[config.mk]
export PLATFORM = ihp-sg13g2
export DESIGN_NAME = sensor_poll_scheduler
export DESIGN_NICKNAME = d
export VERILOG_FILES = /design/src/rtl/sensor_poll_scheduler.sv
export SDC_FILE = /design/constraint.sdc
export NUM_CORES = 1
export LEC_CHECK = 0
export ABC_CLOCK_PERIOD_IN_PS = 1400
export BUFFER_PORTS_ARGS = -buffer_cell sg13g2_buf_2
export CAP_MARGIN = 10
export CORE_MARGIN = 18
export CORE_UTILIZATION = 53
export DETAILED_ROUTE_END_ITERATION = 12
export PLACE_DENSITY = 0.79
export SYNTH_ARGS = -nofsm -noshare
export SYNTH_HDL_FRONTEND = slang
export SYNTH_SLANG_ARGS = --single-unit
[constraint.sdc]
create_clock -name clk -period 1.4 [get_ports clk]
set_clock_uncertainty 0.2 [all_clocks]
set_input_delay 0.28 -clock clk [delete_from_list [all_inputs] [get_ports clk]]
set_output_delay 0.28 -clock clk [all_outputs]
set_load 0.005 [all_outputs]
[src/rtl/sensor_poll_scheduler.sv]
// Command sequencer and poll arbiter for the shared single-wire sensor reader.
// Optional WAIT watchdog is built when SENS_TIMEOUT_EN is defined.
module sensor_poll_scheduler #(
    parameter int ADDR_W   = 3,
    parameter int TICK_DIV = 50000000,
    parameter int TIMEOUT  = 1000000
) (
    input  logic              clk,
    input  logic              rst,
    input  logic              cmd_valid,
    output logic              cmd_ready,
    input  logic [2:0]        cmd_code,
    input  logic [ADDR_W-1:0] cmd_addr,
    output logic              sens_req,
    output logic [ADDR_W-1:0] sens_addr,
    output logic [1:0]        sens_kind,
    input  logic              sens_done,
    input  logic              sens_ok,
    input  logic [7:0]        sens_data,
    output logic              rsp_valid,
    input  logic              rsp_ready,
    output logic [7:0]        rsp_code,
    output logic [7:0]        rsp_data,
    output logic [ADDR_W-1:0] rsp_addr
);

    localparam int NumSens  = 1 << ADDR_W;
    localparam int NumSlots = 2 * NumSens;
    localparam int SlotW    = ADDR_W + 1;
    localparam int CntW     = $clog2(TICK_DIV);

    typedef enum logic [1:0] {IDLE, ISSUE, WAIT, RESP} state_t;

    state_t              state_q, state_d;
    logic [NumSens-1:0]  tempEn_q, tempEn_d;
    logic [NumSens-1:0]  humEn_q, humEn_d;
    logic [NumSlots-1:0] roundMask_q, roundMask_d;
    logic [CntW-1:0]     tickCnt_q, tickCnt_d;
    logic [ADDR_W-1:0]   addr_q, addr_d;
    logic [1:0]          kind_q, kind_d;
    logic [7:0]          okCode_q, okCode_d;
    logic [7:0]          rspCode_q, rspCode_d;
    logic [7:0]          rspData_q, rspData_d;

    logic [NumSlots-1:0] enSlots;
    logic [NumSlots-1:0] pending;
    logic                slotFound;
    logic [SlotW-1:0]    slotIdx;
    logic                tick;
    logic                timeoutHit;

`ifdef SENS_TIMEOUT_EN
    localparam int TmrW = $clog2(TIMEOUT + 1);
    logic [TmrW-1:0] waitCnt_q, waitCnt_d;

    always_comb begin
        waitCnt_d = '0;
        if (state_q == WAIT) begin
            waitCnt_d = waitCnt_q + 1'b1;
        end
    end

    always_ff @(posedge clk or negedge rst) begin
        if (!rst) begin
            waitCnt_q <= '0;
        end else begin
            waitCnt_q <= waitCnt_d;
        end
    end

    assign timeoutHit = (state_q == WAIT) && (waitCnt_q == TmrW'(TIMEOUT - 1));
`else
    // TIMEOUT only matters when the watchdog is built.
    logic unusedTimeout;
    assign unusedTimeout = (TIMEOUT != 0);
    assign timeoutHit    = 1'b0;
`endif

    // Slot order is temp0, hum0, temp1, hum1, ... so even bits are temperature.
    always_comb begin
        enSlots = '0;
        for (int a = 0; a < NumSens; a++) begin
            enSlots[2*a]   = tempEn_q[a];
            enSlots[2*a+1] = humEn_q[a];
        end
    end

    assign pending = roundMask_q & enSlots;

    always_comb begin
        slotFound = 1'b0;
        slotIdx   = '0;
        for (int i = NumSlots - 1; i >= 0; i--) begin
            if (pending[i]) begin
                slotFound = 1'b1;
                slotIdx   = SlotW'(i);
            end
        end
    end

    assign tick = (tickCnt_q == '0);

    always_comb begin
        state_d     = state_q;
        tempEn_d    = tempEn_q;
        humEn_d     = humEn_q;
        addr_d      = addr_q;
        kind_d      = kind_q;
        okCode_d    = okCode_q;
        rspCode_d   = rspCode_q;
        rspData_d   = rspData_q;
        tickCnt_d   = tick ? CntW'(TICK_DIV - 1) : tickCnt_q - 1'b1;
        // Dropping disabled slots here makes mid-round stops skip their poll.
        roundMask_d = tick ? enSlots : pending;

        unique case (state_q)
            IDLE: begin
                if (cmd_valid) begin
                    addr_d = cmd_addr;
                    unique case (cmd_code)
                        3'b000: begin kind_d = 2'b00; okCode_d = 8'h1F; state_d = ISSUE; end
                        3'b010: begin kind_d = 2'b01; okCode_d = 8'h09; state_d = ISSUE; end
                        3'b011: begin kind_d = 2'b10; okCode_d = 8'h08; state_d = ISSUE; end
                        3'b110: begin
                            tempEn_d[cmd_addr] = 1'b1;
                            kind_d   = 2'b01;
                            okCode_d = 8'h0C;
                            state_d  = ISSUE;
                        end
                        3'b111: begin
                            humEn_d[cmd_addr] = 1'b1;
                            kind_d   = 2'b10;
                            okCode_d = 8'h0D;
                            state_d  = ISSUE;
                        end
                        3'b100: begin
                            tempEn_d[cmd_addr] = 1'b0;
                            rspCode_d = 8'h0A;
                            rspData_d = 8'h00;
                            state_d   = RESP;
                        end
                        3'b101: begin
                            humEn_d[cmd_addr] = 1'b0;
                            rspCode_d = 8'h0B;
                            rspData_d = 8'h00;
                            state_d   = RESP;
                        end
                        default: begin
                            rspCode_d = 8'hFF;
                            rspData_d = 8'h00;
                            state_d   = RESP;
                        end
                    endcase
                end else if (slotFound) begin
                    addr_d   = slotIdx[SlotW-1:1];
                    kind_d   = slotIdx[0] ? 2'b10 : 2'b01;
                    okCode_d = slotIdx[0] ? 8'h0D : 8'h0C;
                    if (!tick) begin
                        roundMask_d[slotIdx] = 1'b0;
                    end
                    state_d = ISSUE;
                end
            end
            ISSUE: begin
                state_d = WAIT;
            end
            WAIT: begin
                if (sens_done) begin
                    rspCode_d = sens_ok ? okCode_q : 8'h07;
                    rspData_d = sens_ok ? sens_data : 8'h00;
                    state_d   = RESP;
                end else if (timeoutHit) begin
                    rspCode_d = 8'h07;
                    rspData_d = 8'h00;
                    state_d   = RESP;
                end
            end
            RESP: begin
                if (rsp_ready) begin
                    state_d = IDLE;
                end
            end
            default: state_d = IDLE;
        endcase
    end

    always_ff @(posedge clk or negedge rst) begin
        if (!rst) begin
            state_q     <= IDLE;
            tempEn_q    <= '0;
            humEn_q     <= '0;
            roundMask_q <= '0;
            tickCnt_q   <= CntW'(TICK_DIV - 1);
            addr_q      <= '0;
            kind_q      <= '0;
            okCode_q    <= '0;
            rspCode_q   <= '0;
            rspData_q   <= '0;
        end else begin
            state_q     <= state_d;
            tempEn_q    <= tempEn_d;
            humEn_q     <= humEn_d;
            roundMask_q <= roundMask_d;
            tickCnt_q   <= tickCnt_d;
            addr_q      <= addr_d;
            kind_q      <= kind_d;
            okCode_q    <= okCode_d;
            rspCode_q   <= rspCode_d;
            rspData_q   <= rspData_d;
        end
    end

    // Gating with rst keeps cmd_ready low while reset is held.
    assign cmd_ready = (state_q == IDLE) && rst;
    assign sens_req  = (state_q == ISSUE);
    assign sens_addr = addr_q;
    assign sens_kind = kind_q;
    assign rsp_valid = (state_q == RESP);
    assign rsp_code  = rspCode_q;
    assign rsp_data  = rspData_q;
    assign rsp_addr  = addr_q;

endmodule
After elaboration in Yosys (flattened, before gate mapping)
Index checks and enable logic that the tools add are counted.

Register bits: 89. Logic and storage cells: 129.

Eq/ne operators: 16. Reductions and logical operators: 20. Mux-type cells: 70. Add/sub/neg operators: 1. Magnitude comparators: 4. Bitwise logic cells: 8.

Operator list (number): 2-to-1 mux 16 bit (5); 2-to-1 mux 8 bit (9); 2-to-1 mux 4 bit (16); one-hot mux 8 bit (2 select lines) (4); one-hot mux 8 bit (5 select lines) (1); AND 16 bit (2); zero test 26 bit (1); 2-to-1 mux 26 bit (1); subtractor 26 x 1 -> 26 bit (second input constant) (1); one-hot mux 8 bit (3 select lines) (1); 2-to-1 mux 1 bit (19); AND 8 bit (2); 2-to-1 mux 2 bit (8); NOT 16 bit (1); bitwise OR 8 bit (2); AND reduction 3 bit (5); equality test 3 bit (second input constant) (4); NOT 8 bit (1); one-hot mux 2 bit (4 select lines) (1); nonzero test 2 bit (4); equality test 3 x 2 -> 1 bit (second input constant) (2); 2-to-1 mux 3 bit (2); != test 2 bit (second input constant) (3); != test 6 x 1 -> 1 bit (second input constant) (1); other kinds (19) (23).

Longest topological paths before layout
Gate-level depths: netlist (run 1).

Depth after elaboration: 27. Mapped depth: 8.

Least setup slack after synthesis (run 1)
Ideal clock, no wire load.

Path type: input-to-reg. Start point: input port cmd_code[2]. End point: register rspData_q[2] (netlist: rsp_data[2]). Cell stages on the path: 8. Buffers on the path: 3. Setup slack: -0.008 ns. Data arrival time: 1.080 ns. Data required time: 1.072 ns. Cell sequence: buf_2 o21ai_1 o21ai_1 nor2b_1 buf_2 buf_2 nand3_1 o21ai_1.

Cells in the longest elaborated chain, start to end: 4. Elaborated cells on any way between the ends: 8. Classes of those cells: 5 x eq/ne; 3 x reduce/logical.

RTL lines: start, declared (RTL line 12) `input logic [2:0] cmd_code,`; equality test 3 bit, or another cell as far along (RTL line 120) `unique case (cmd_code)`; OR reduction 5 bit (no line) *; != test 2 bit (no line) *; AND reduction 4 bit (no line) *; end signal, assigned (RTL line 209) `rspData_q <= rspData_d;`; end, declared (RTL line 43) `logic [7:0] rspData_q, rspData_d;`.

Every way passes the cells marked *; elsewhere a longest branch is shown, timed or not. A chain may end at the register's enable or synchronous reset.

Worst setup path in the final report (run 1)
Start point: register tickCnt_q[1]. End point: register roundMask_q[12].

Cells in the longest elaborated chain, start to end: 7.

RTL lines: start, declared (RTL line 38) `logic [CntW-1:0] tickCnt_q, tickCnt_d;`; start signal, assigned (RTL line 193) `tickCnt_q <= CntW'(TICK_DIV - 1);`; start signal, assigned (RTL line 204) `tickCnt_q <= tickCnt_d;`; zero test 26 bit * (RTL line 101) `assign tick = (tickCnt_q == '0);`; 2-to-1 mux 16 bit (RTL line 114) `roundMask_d = tick ? enSlots : pending;`; AND 16 bit (no line); 2-to-1 mux 16 bit (RTL line 158) `if (!tick) begin`; 2-to-1 mux 16 bit (RTL line 154) `end else if (slotFound) begin`; 2-to-1 mux 16 bit (RTL line 118) `if (cmd_valid) begin`; 2-to-1 mux 16 bit * (RTL line 116) `unique case (state_q)`; named net roundMask_d[12] (RTL line 37) `logic [NumSlots-1:0] roundMask_q, roundMask_d;`; end signal, assigned (RTL line 203) `roundMask_q <= roundMask_d;`; end, declared (RTL line 37).

Mark *: on every way through the listed nets, which the timed path passes. The rest lies on a longest branch.

==> results.json, run 1 <==
{
  "clkSinkCount": 83,
  "initial_core_util": 0.5364,
  "synth_most_common_cell": "dfrbpq_1",
  "track_usage": 0.09664,
  "grt_overflow": 0,
  "firstDrtPassIters": 5,
  "violations": "max-fanout violations, negative setup slack",
  "worst_path_max_delay_cell": "nor4_2",
  "yosys.area.top_type_share": 0.5501,
  "grt_first_pass_wirelength_mm": 26.24,
  "crit_family": "simple AND/OR/NAND/NOR gates",
  "drt_wl_total_mm": 17.84,
  "dp_cells": 587,
  "maxUsedRoutingLayer": "Metal5",
  "place_area_um2": 8689,
  "wl_metal3_mm": 6.486,
  "synth_seq_area_share": 0.5501,
  "crit_path_max_fanout": 4,
  "die_width_um": 154.1,
  "synth_area_per_cell_um2": 17.03,
  "r2r_end": "roundMask_q[12]",
  "fin_cells": 681,
  "cts_buffer_depth": 2,
  "nets": 690,
  "cts_tree": "built",
  "syn_nets": 454,
  "rows": 31,
  "slew_viol_final": 0,
  "crit_chain": "buf_2, nand3_1, nor2_2, nand4_1, buf_2, nor4_2, nor3_2, a21oi_1",
  "ir_worst_vdd_uv": 9832,
  "synth_area_leader_cell": "dfrbpq_1",
  "max_stage_delay_ns": 0.20,
  "final_area_um2": 10100,
  "arrival_ns": 1.56,
  "power_density_nw_per_um2": 683.7,
  "synth.area.top_cells": "dfrbpq_1 (55%), a21oi_1 (5.0%), o21ai_1 (5.0%)",
  "clkTransAtPathRegs_ns": 0.04,
  "rsz0062_at_grt": "yes",
  "worst_slew_pin_slew_ns": 0.2430,
  "drive_above_1_share": 0.2614,
  "synth_area_um2": 7392,
  "grt_pass1_vias": 4052,
  "rr_worst_depth": 8,
  "core_region_area_um2": 13780,
  "grt_max_degree": 17,
  "cts_buffers": 17,
  "fin_crit_ns": 1.562,
  "relSlewSlack": 0.9031,
  "drtIter0Drc": 302,
  "synth.ff_latch_count": 83,
  "worstSetupStartpoint": "tickCnt_q[1]",
  "fin_setup_tns_ns": -3.213,
  "dp_hpwl_mm": 11.31,
  "r2r_start": "tickCnt_q[1]",
  "diodes": 0,
  "drc": 0,
  "cp_num_buf_inv": 2,
  "min_to": "tempEn_q[6]",
  "taps": 0,
  "io_buffers": 46,
  "syn2layout_area_growth_pct": 36.65,
  "synthesis.instances": 434,
  "ant_nets": 0,
  "die_area_um2": 23750,
  "synth_cell_types": 32,
  "worst-setup-path-type": "register to register",
  "cp-start-kind": "register",
  "vias_per_cell": 6.389,
  "antenna_found_initial": 0,
  "fmax_mhz": 640.2,
  "crit_required_ns": 1.40,
  "drv_fanout": 1,
  "die_h_um": 154.1,
  "vias": 4351,
  "hold_path_startpoint": "cmd_addr[2]",
  "gp_congestion": 0.5037,
  "io_pins": 47,
  "min_path_cells": 3,
  "reg2reg_slack_ns": -0.16,
  "cts_htree_levels": 4,
  "wl_metal4_mm": 1.559,
  "worst-path-stages": 8,
  "ys.warnings.count": 1,
  "cp-end-kind": "register",
  "wl_metal2_mm": 9.775,
  "clock_latency_ns": 0.33,
  "wire_per_inst_um": 26.20,
  "leakage_nw": 315.9,
  "clockRootBuffer": "buf_4",
  "setup_ws_ns": -0.1619,
  "synth_commonest_cells": "dfrbpq_1 (83), nor2_1 (42), a21oi_1 (41), o21ai_1 (41), nand2_1 (34)",
  "min_period_over_period": 1.116,
  "hold_violations": 0,
  "cap_violations": 0,
  "crit_top_cell": "buf_2",
  "status": "complete, but fails checks",
  "synthFlopType": "dfrbpq_1",
  "hp-class": "primary input to register",
  "setup_viol": 37
}
## worst max-delay path by stage
stage,to,slack [ns]
floorplan,rsp_data[2],0.002
global placement,rsp_code[3],-0.02
detailed placement,roundMask_q[1],-0.09
CTS,roundMask_q[1],-0.03
global route,roundMask_q[12],-0.25
finish,roundMask_q[12],-0.16
## cells in the final DEF, fill, tap and decap left out, types with 11 or more instances in the layout
cell        n
a21oi_1    31
a22oi_1    13
and2_1     13
buf_1     126
buf_2      84
buf_8      24
dfrbpq_1   72
dfrbpq_2   11
inv_1      41
nand2_1    30
nand2b_1   11
nand3_1    15
nor2_1     33
nor2_2     11
o21ai_1    41
xnor2_1    14
## power by group
part | internal (W) | switching, W | total (W)
Clock | 0.000889 | 0.000655 | 0.00154
Sequential | 0.00382 | 0.000179 | 0.00400
Combinational | 0.000704 | 0.000662 | 0.00137
Total | 0.00541 | 0.00150 | 0.00691
## timing repair
item                                    in CTS  in global routing
cloned                                       0                  0
hold buffers                                10                  0
pin swaps                                   28                 44
setup buffers                               30                 32
endpoints found under the hold margin       11                  0
resized for setup                           28                 58
endpoints found under the setup margin      37                 58
## state kept, by name, summed over array words and instances, names as in the netlist
register	flops
state_q	2
roundMask_q	16
tempEn_q	8
sens_kind	2
rsp_addr	3
rsp_data	8
tickCnt_q	26
humEn_q	8
rsp_code	6
okCode_q	4
## worst register-to-register path, delay by kind of cell, from the launching register on
family | cells | stage delay (ns)
and+or+nand+nor | 5 | 0.72
buffers and inverters | 2 | 0.22
AOI/OAI and AO/OA | 1 | 0.11
DFF | 1 | 0.18
## metrics by stage
step | hold slack (ns) | power [W] | setup WS, ns | util
after floorplan | 0.05590 | 0.004529 | 0.001636 | -
after global placement | 0.07855 | 0.005139 | -0.02187 | 0.6305
after detailed placement | 0.07927 | 0.005191 | -0.09168 | 0.6305
final | 0.02101 | 0.006905 | -0.1619 | 0.7330
after global routing | 0.01769 | 0.007162 | -0.2467 | 0.7330
after CTS | 0.009291 | 0.006746 | -0.02753 | 0.7018
## per-layer routing
| layer | vias up | GRT usage |
|---|---|---|
| Metal4 | 4 | 0.006803 |
| Metal5 | - | 0 |
| Metal3 | 254 | 0.1290 |
| Metal2 | 2053 | 0.2694 |
| Metal1 | 2040 | - |
## final cells by class
type,count,area [um2]
fillers,555,3680
inverters,28,152.4
flip-flops and latches,83,4086
multi-input cells,307,3237
clock inverters,13,70.76
repair buffers,233,2163
clock buffers,17,391.9
## kinds of logic (layout without fill, tap and decap cells)
| kind of cell | Yosys count | count (layout) | share of synthesized area |
|---|---|---|---|
| AOI/OAI and AO/OA | 103 | 103 | 0.1345 |
| xor gates and xnor gates | 23 | 23 | 0.04517 |
| buffers and inverters | 44 | 291 | 0.04050 |
| DFF | 83 | 83 | 0.5501 |
| muxes | 9 | 9 | 0.02209 |
| and+or+nand+nor | 172 | 172 | 0.2077 |
(Power assumes the default switching activity.)
==> inputs of run 2 (changes only) <==
BUFFER_PORTS_ARGS = -buffer_cell sg13g2_buf_4   (was -buffer_cell sg13g2_buf_2)
==> run 2 against run 1 <==
Against the previous run: die area did not move; routed wire length down 9.8%; final area is 1.7% higher; the flow still finishes with violations (max-fanout violations, negative setup slack); critical endpoint is now roundMask_q[10]; non-clock buffer count fell by 7; cell count fell by 1.0%; clock power about the same.
==> results.json, run 2 (synthesis results as in run 1) <==
{
  "status": "complete, but fails checks",
  "violations": "max-fanout violations, negative setup slack",
  "arrival_ns": 1.53,
  "place_ws_ns": -0.1094,
  "cts_buffer_depth": 2,
  "min_period_over_period": 1.084,
  "final_cell_mix": "buf_1 (122), dfrbpq_1 (77), buf_4 (49)",
  "core_region_area_um2": 13780,
  "slew_viol_final": 0,
  "worst_slew_pin_slew_ns": 0.2585,
  "wl_metal2_mm": 9.144,
  "cts_buffers": 17,
  "rows": 31,
  "cp-start-kind": "register",
  "clkSinkCount": 83,
  "wire_per_inst_um": 23.89,
  "dp_hpwl_mm": 10.86,
  "fmax_mhz": 658.7,
  "diodes": 0,
  "regMostFlops": "tickCnt_q",
  "place_area_um2": 8867,
  "initial_core_util": 0.5364,
  "fill_cells": 544,
  "rsz0062_at_grt": "yes",
  "clkTransAtPathRegs_ns": 0.04,
  "drive_above_1_share": 0.2418,
  "drtIter0Drc": 320,
  "die_area_um2": 23750,
  "die_h_um": 154.1,
  "grt_pass1_vias": 3913,
  "leakage_nw": 308.8,
  "ir_worst_vdd_uv": 8251,
  "largest_reg_flops": 26,
  "drc": 0,
  "die_width_um": 154.1,
  "setup_ws_ns": -0.1181,
  "grt_max_degree": 17,
  "vias": 4052,
  "dp_cells": 580,
  "finalPower_w": 0.006999,
  "cts_tree": "built",
  "drv_fanout": 1,
  "vias_per_cell": 6.012,
  "track_usage": 0.08843,
  "clockRootBuffer": "buf_4",
  "wl_metal4_mm": 1.117,
  "top_regs": "tickCnt_q: 26 flops, roundMask_q: 16 flops",
  "taps": 0,
  "hp-class": "primary input to register",
  "fin_cells": 674,
  "multi_input_area_um2": 3215,
  "grt_first_pass_wirelength_mm": 24.00,
  "crit_chain": "buf_1, nand4_1, buf_2, nor3_2, and4_2, buf_8, buf_16, o21ai_1, a21oi_1",
  "worst-setup-path-type": "register to register",
  "final_area_um2": 10270,
  "cts_htree_levels": 4,
  "grt_overflow": 0,
  "antenna_found_initial": 0,
  "worst_hold_slack_ns": 0.01931,
  "gp_congestion": 0.4990,
  "syn2layout_area_growth_pct": 38.95,
  "clock_latency_ns": 0.34,
  "firstDrtPassIters": 5,
  "max_stage_delay_ns": 0.24,
  "fin_crit_ns": 1.518,
  "cp-end-kind": "register",
  "crit_required_ns": 1.41,
  "hold_violations": 0,
  "wl_metal3_mm": 5.824,
  "cap_violations": 0,
  "nets": 683,
  "crit_path_max_fanout": 8,
  "io_pins": 47,
  "register_area_um2": 4077,
  "ant_nets": 0,
  "worst_path_max_delay_cell": "and4_2",
  "setup_viol": 34,
  "mostFrequentLayoutCell": "buf_1",
  "io_buffers": 46,
  "power_density_nw_per_um2": 681.4,
  "relSlewSlack": 0.8969,
  "drt_wl_total_mm": 16.10
}
[run 2: critical path: cells and delay by family (launching register included)]
kind                   cells  cell delay [ns]
AO/OA/AOI/OAI              2             0.12
buffers and inverters      4             0.39
AND/OR/NAND/NOR            3             0.51
flip-flops                 1             0.18
[run 2: final timing paths]
| path | from | to | cells past startpoint | slack [ns] |
|---|---|---|---|---|
| worst max-delay path | tickCnt_q[1] | roundMask_q[10] | 9 | -0.12 |
| max in group asynchronous | rst | tickCnt_q[6] | 5 | 0.18 |
| min in group asynchronous | rst | humEn_q[6] | 2 | 0.05 |
| worst min-delay path | sens_done | state_q[0] | 4 | 0.02 |
| worst max register to register | tickCnt_q[1] | roundMask_q[10] | 9 | -0.12 |
| worst min register to register | tickCnt_q[20] | tickCnt_q[20] | 1 | 0.08 |
[run 2: area by class of cell]
cell class | count | share of cell area
sequential | 83 | 0.3969
multi-input combinational | 307 | 0.3130
clock buffer | 17 | 0.03816
clock inverter | 13 | 0.006889
inverter | 28 | 0.01484
timing repair buffer | 226 | 0.2302
[run 2: per-layer routing]
metal | share of wire | up-vias | global-route usage
Metal1 | - | 2025 | -
Metal2 | 0.57 | 1861 | 0.2430
Metal3 | 0.36 | 164 | 0.1219
Metal4 | 0.069 | 2 | 0.004665
Metal5 | 0.00099 | - | 0
[run 2: what timing repair did]
item | CTS | global route
hold buffers | 15 | 0
pin swaps | 19 | 48
endpoints found under the hold margin | 18 | 0
setup buffers | 26 | 28
endpoints found under the setup margin | 37 | 57
resized for setup | 25 | 49
[run 2: power breakdown]
group / switching, W / internal [W] / total (W)
registers: 0.000190 / 0.00382 / 0.00401
logic: 0.000606 / 0.000852 / 0.00146
clock network: 0.000643 / 0.000890 / 0.00153
total: 0.00144 / 0.00556 / 0.00700
[run 2: metrics by stage]
step / util / TNS (ns)
after global routing: 0.7454 / -6.438
after detailed placement: 0.6435 / -1.722
final: 0.7454 / -2.417
after global placement: 0.6435 / -0.1977
after CTS: 0.7171 / -0.4838
after floorplan: - / 0
==> inputs of run 3 (changes only) <==
ABC_CLOCK_PERIOD_IN_PS = 1950   (was 1400)
CORE_UTILIZATION = 60   (was 53)
HOLD_SLACK_MARGIN = 0.02   (was default)
PLACE_DENSITY = 0.85   (was 0.79)
clock period = 1.95 ns   (was 1.4 ns; I/O delays follow)
==> run 3 against run 2 <==
Against the previous run: the run ends with max-fanout violations unresolved; largest power group unchanged; core utilization down 2.3 points; total power is 31% lower; die area decreased by 9.0%.
==> results.json, run 3 (synthesis results as in run 1) <==
{
  "largest_reg_flops": 26,
  "clkTransAtPathRegs_ns": 0.04,
  "io_buffers": 46,
  "max_stage_delay_ns": 0.33,
  "worst-setup-path-type": "register to register",
  "drt_wl_total_mm": 13.38,
  "syn2layout_area_growth_pct": 18.29,
  "ant_nets": 0,
  "rr_worst_depth": 6,
  "leakage_nw": 272.9,
  "cts_htree_levels": 4,
  "gp_congestion": 0.5150,
  "die_area_um2": 21610,
  "drtIter0Drc": 245,
  "violations": "max-fanout violations",
  "cts_tree": "built",
  "initial_core_util": 0.6108,
  "place_area_um2": 8118,
  "crit_path_max_fanout": 8,
  "die_width_um": 147.0,
  "fin_crit_ns": 1.650,
  "die_h_um": 147.0,
  "drc": 0,
  "grt_max_degree": 17,
  "clockRootBuffer": "buf_4",
  "relSlewSlack": 0.8828,
  "track_usage": 0.08892,
  "slew_viol_final": 0,
  "drive_above_1_share": 0.1391,
  "crit_chain": "nand3b_1, nor4_1, and4_1, buf_1, o21ai_1, a21oi_1",
  "diodes": 0,
  "drv_fanout": 1,
  "hold_violations": 0,
  "final_cell_mix": "dfrbpq_1 (83), buf_4 (47), nor2_1 (42)",
  "antenna_found_initial": 0,
  "worst_path_max_delay_cell": "and4_1",
  "firstDrtPassIters": 4,
  "fin_cells": 532,
  "dp_hpwl_mm": 9.863,
  "clock_latency_ns": 0.34,
  "finalPower_w": 0.004803,
  "grt_first_pass_wirelength_mm": 21.57,
  "final_area_um2": 8744,
  "multi_input_area_um2": 3026,
  "crit_required_ns": 1.96,
  "cp-end-kind": "register",
  "vias_per_cell": 6.470,
  "fmax_mhz": 606.2,
  "wire_per_inst_um": 25.16,
  "min_path_cells": 3,
  "mostFrequentLayoutCell": "dfrbpq_1",
  "fill_cells": 521,
  "fin_setup_tns_ns": 0,
  "r2r_start": "tickCnt_q[11]",
  "register_area_um2": 4066,
  "reg2reg_slack_ns": 0.30,
  "hp-class": "primary input to register",
  "status": "complete, but fails checks",
  "worst_slew_pin_slew_ns": 0.2938,
  "cap_violations": 0,
  "vias": 3442,
  "cp-start-kind": "register",
  "setup_viol": 0,
  "grt_overflow": 0,
  "core_region_area_um2": 12100,
  "min_to": "okCode_q[1]",
  "arrival_ns": 1.66,
  "setup_ws_ns": 0.3003,
  "rsz0062_at_grt": "no",
  "nets": 541,
  "dp_cells": 492,
  "ir_worst_vdd_uv": 6268,
  "io_pins": 47,
  "min_period_over_period": 0.8460,
  "place_ws_ns": 0.1713,
  "power_density_nw_per_um2": 549.3,
  "r2r_end": "roundMask_q[15]",
  "cts_buffers": 17,
  "clkSinkCount": 83,
  "top_regs": "tickCnt_q: 26 flops, roundMask_q: 16 flops",
  "hold_path_startpoint": "cmd_code[1]",
  "cts_buffer_depth": 2,
  "rows": 29,
  "taps": 0,
  "regMostFlops": "tickCnt_q",
  "cts_resized": 0,
  "grt_pass1_vias": 3385
}
-- run 3: changes by cell type in the layout (fill, tap and decap cells not counted), sizes merged --
cell,previous run,this run
buf,228,91
dlygate4sd2,1,0
dlygate4sd3,14,10
-- run 3: worst max-delay path, delay by kind of cell, from the launching register on --
kind	cells	cell delay (ns)
DFF	1	0.23
AOI/OAI and AO/OA	2	0.17
buffers and inverters	1	0.22
and+or+nand+nor	3	0.71
-- run 3: layout make-up --
| type | count | share of cell area |
|---|---|---|
| repair buffers | 84 | 0.1185 |
| clock buffers | 17 | 0.04482 |
| inverters | 28 | 0.01743 |
| flip-flops and latches | 83 | 0.4650 |
| multi-input cells | 307 | 0.3461 |
| clock inverters | 13 | 0.008093 |
-- run 3: worst max path at each step --
stage / startpoint / end / depth (start not counted)
final: tickCnt_q[11] / roundMask_q[15] / 6
after global routing: tickCnt_q[11] / roundMask_q[15] / 6
after CTS: tickCnt_q[0] / tickCnt_q[20] / 6
after detailed placement: cmd_valid / rsp_data[3] / 8
after global placement: cmd_valid / rsp_data[3] / 8
after floorplan: cmd_code[2] / rsp_data[2] / 8
-- run 3: metal layers --
| layer | up-vias | global-route usage | wire length (um) |
|---|---|---|---|
| Metal5 | - | 0 | 0 |
| Metal4 | 0 | 0.004085 | 808 |
| Metal3 | 133 | 0.1182 | 5118 |
| Metal2 | 1566 | 0.2507 | 7457 |
| Metal1 | 1743 | - | - |
-- run 3: timing repair --
action,4_1_cts,5_1_grt
hold buffers,9,1
hold endpoints to repair,9,2
setup buffers,0,0
-- run 3: per-stage QoR --
| stage | hold slack [ns] | utilization |
|---|---|---|
| 4_1_cts | 0.02951 | 0.7211 |
| 2_1_floorplan | 0.05590 | - |
| 6_report | 0.08067 | 0.7225 |
| 3_5_place_dp | 0.07109 | 0.6708 |
| 5_1_grt | 0.05834 | 0.7225 |
| 3_3_place_gp | 0.06597 | 0.6708 |
-- run 3: power by group --
| part | switching, W | total (W) | internal (W) |
|---|---|---|---|
| combinational | 0.000336 | 0.000791 | 0.000455 |
| clock | 0.000456 | 0.00110 | 0.000639 |
| sequential | 0.000182 | 0.00292 | 0.00274 |
| total | 0.000973 | 0.00480 | 0.00383 |
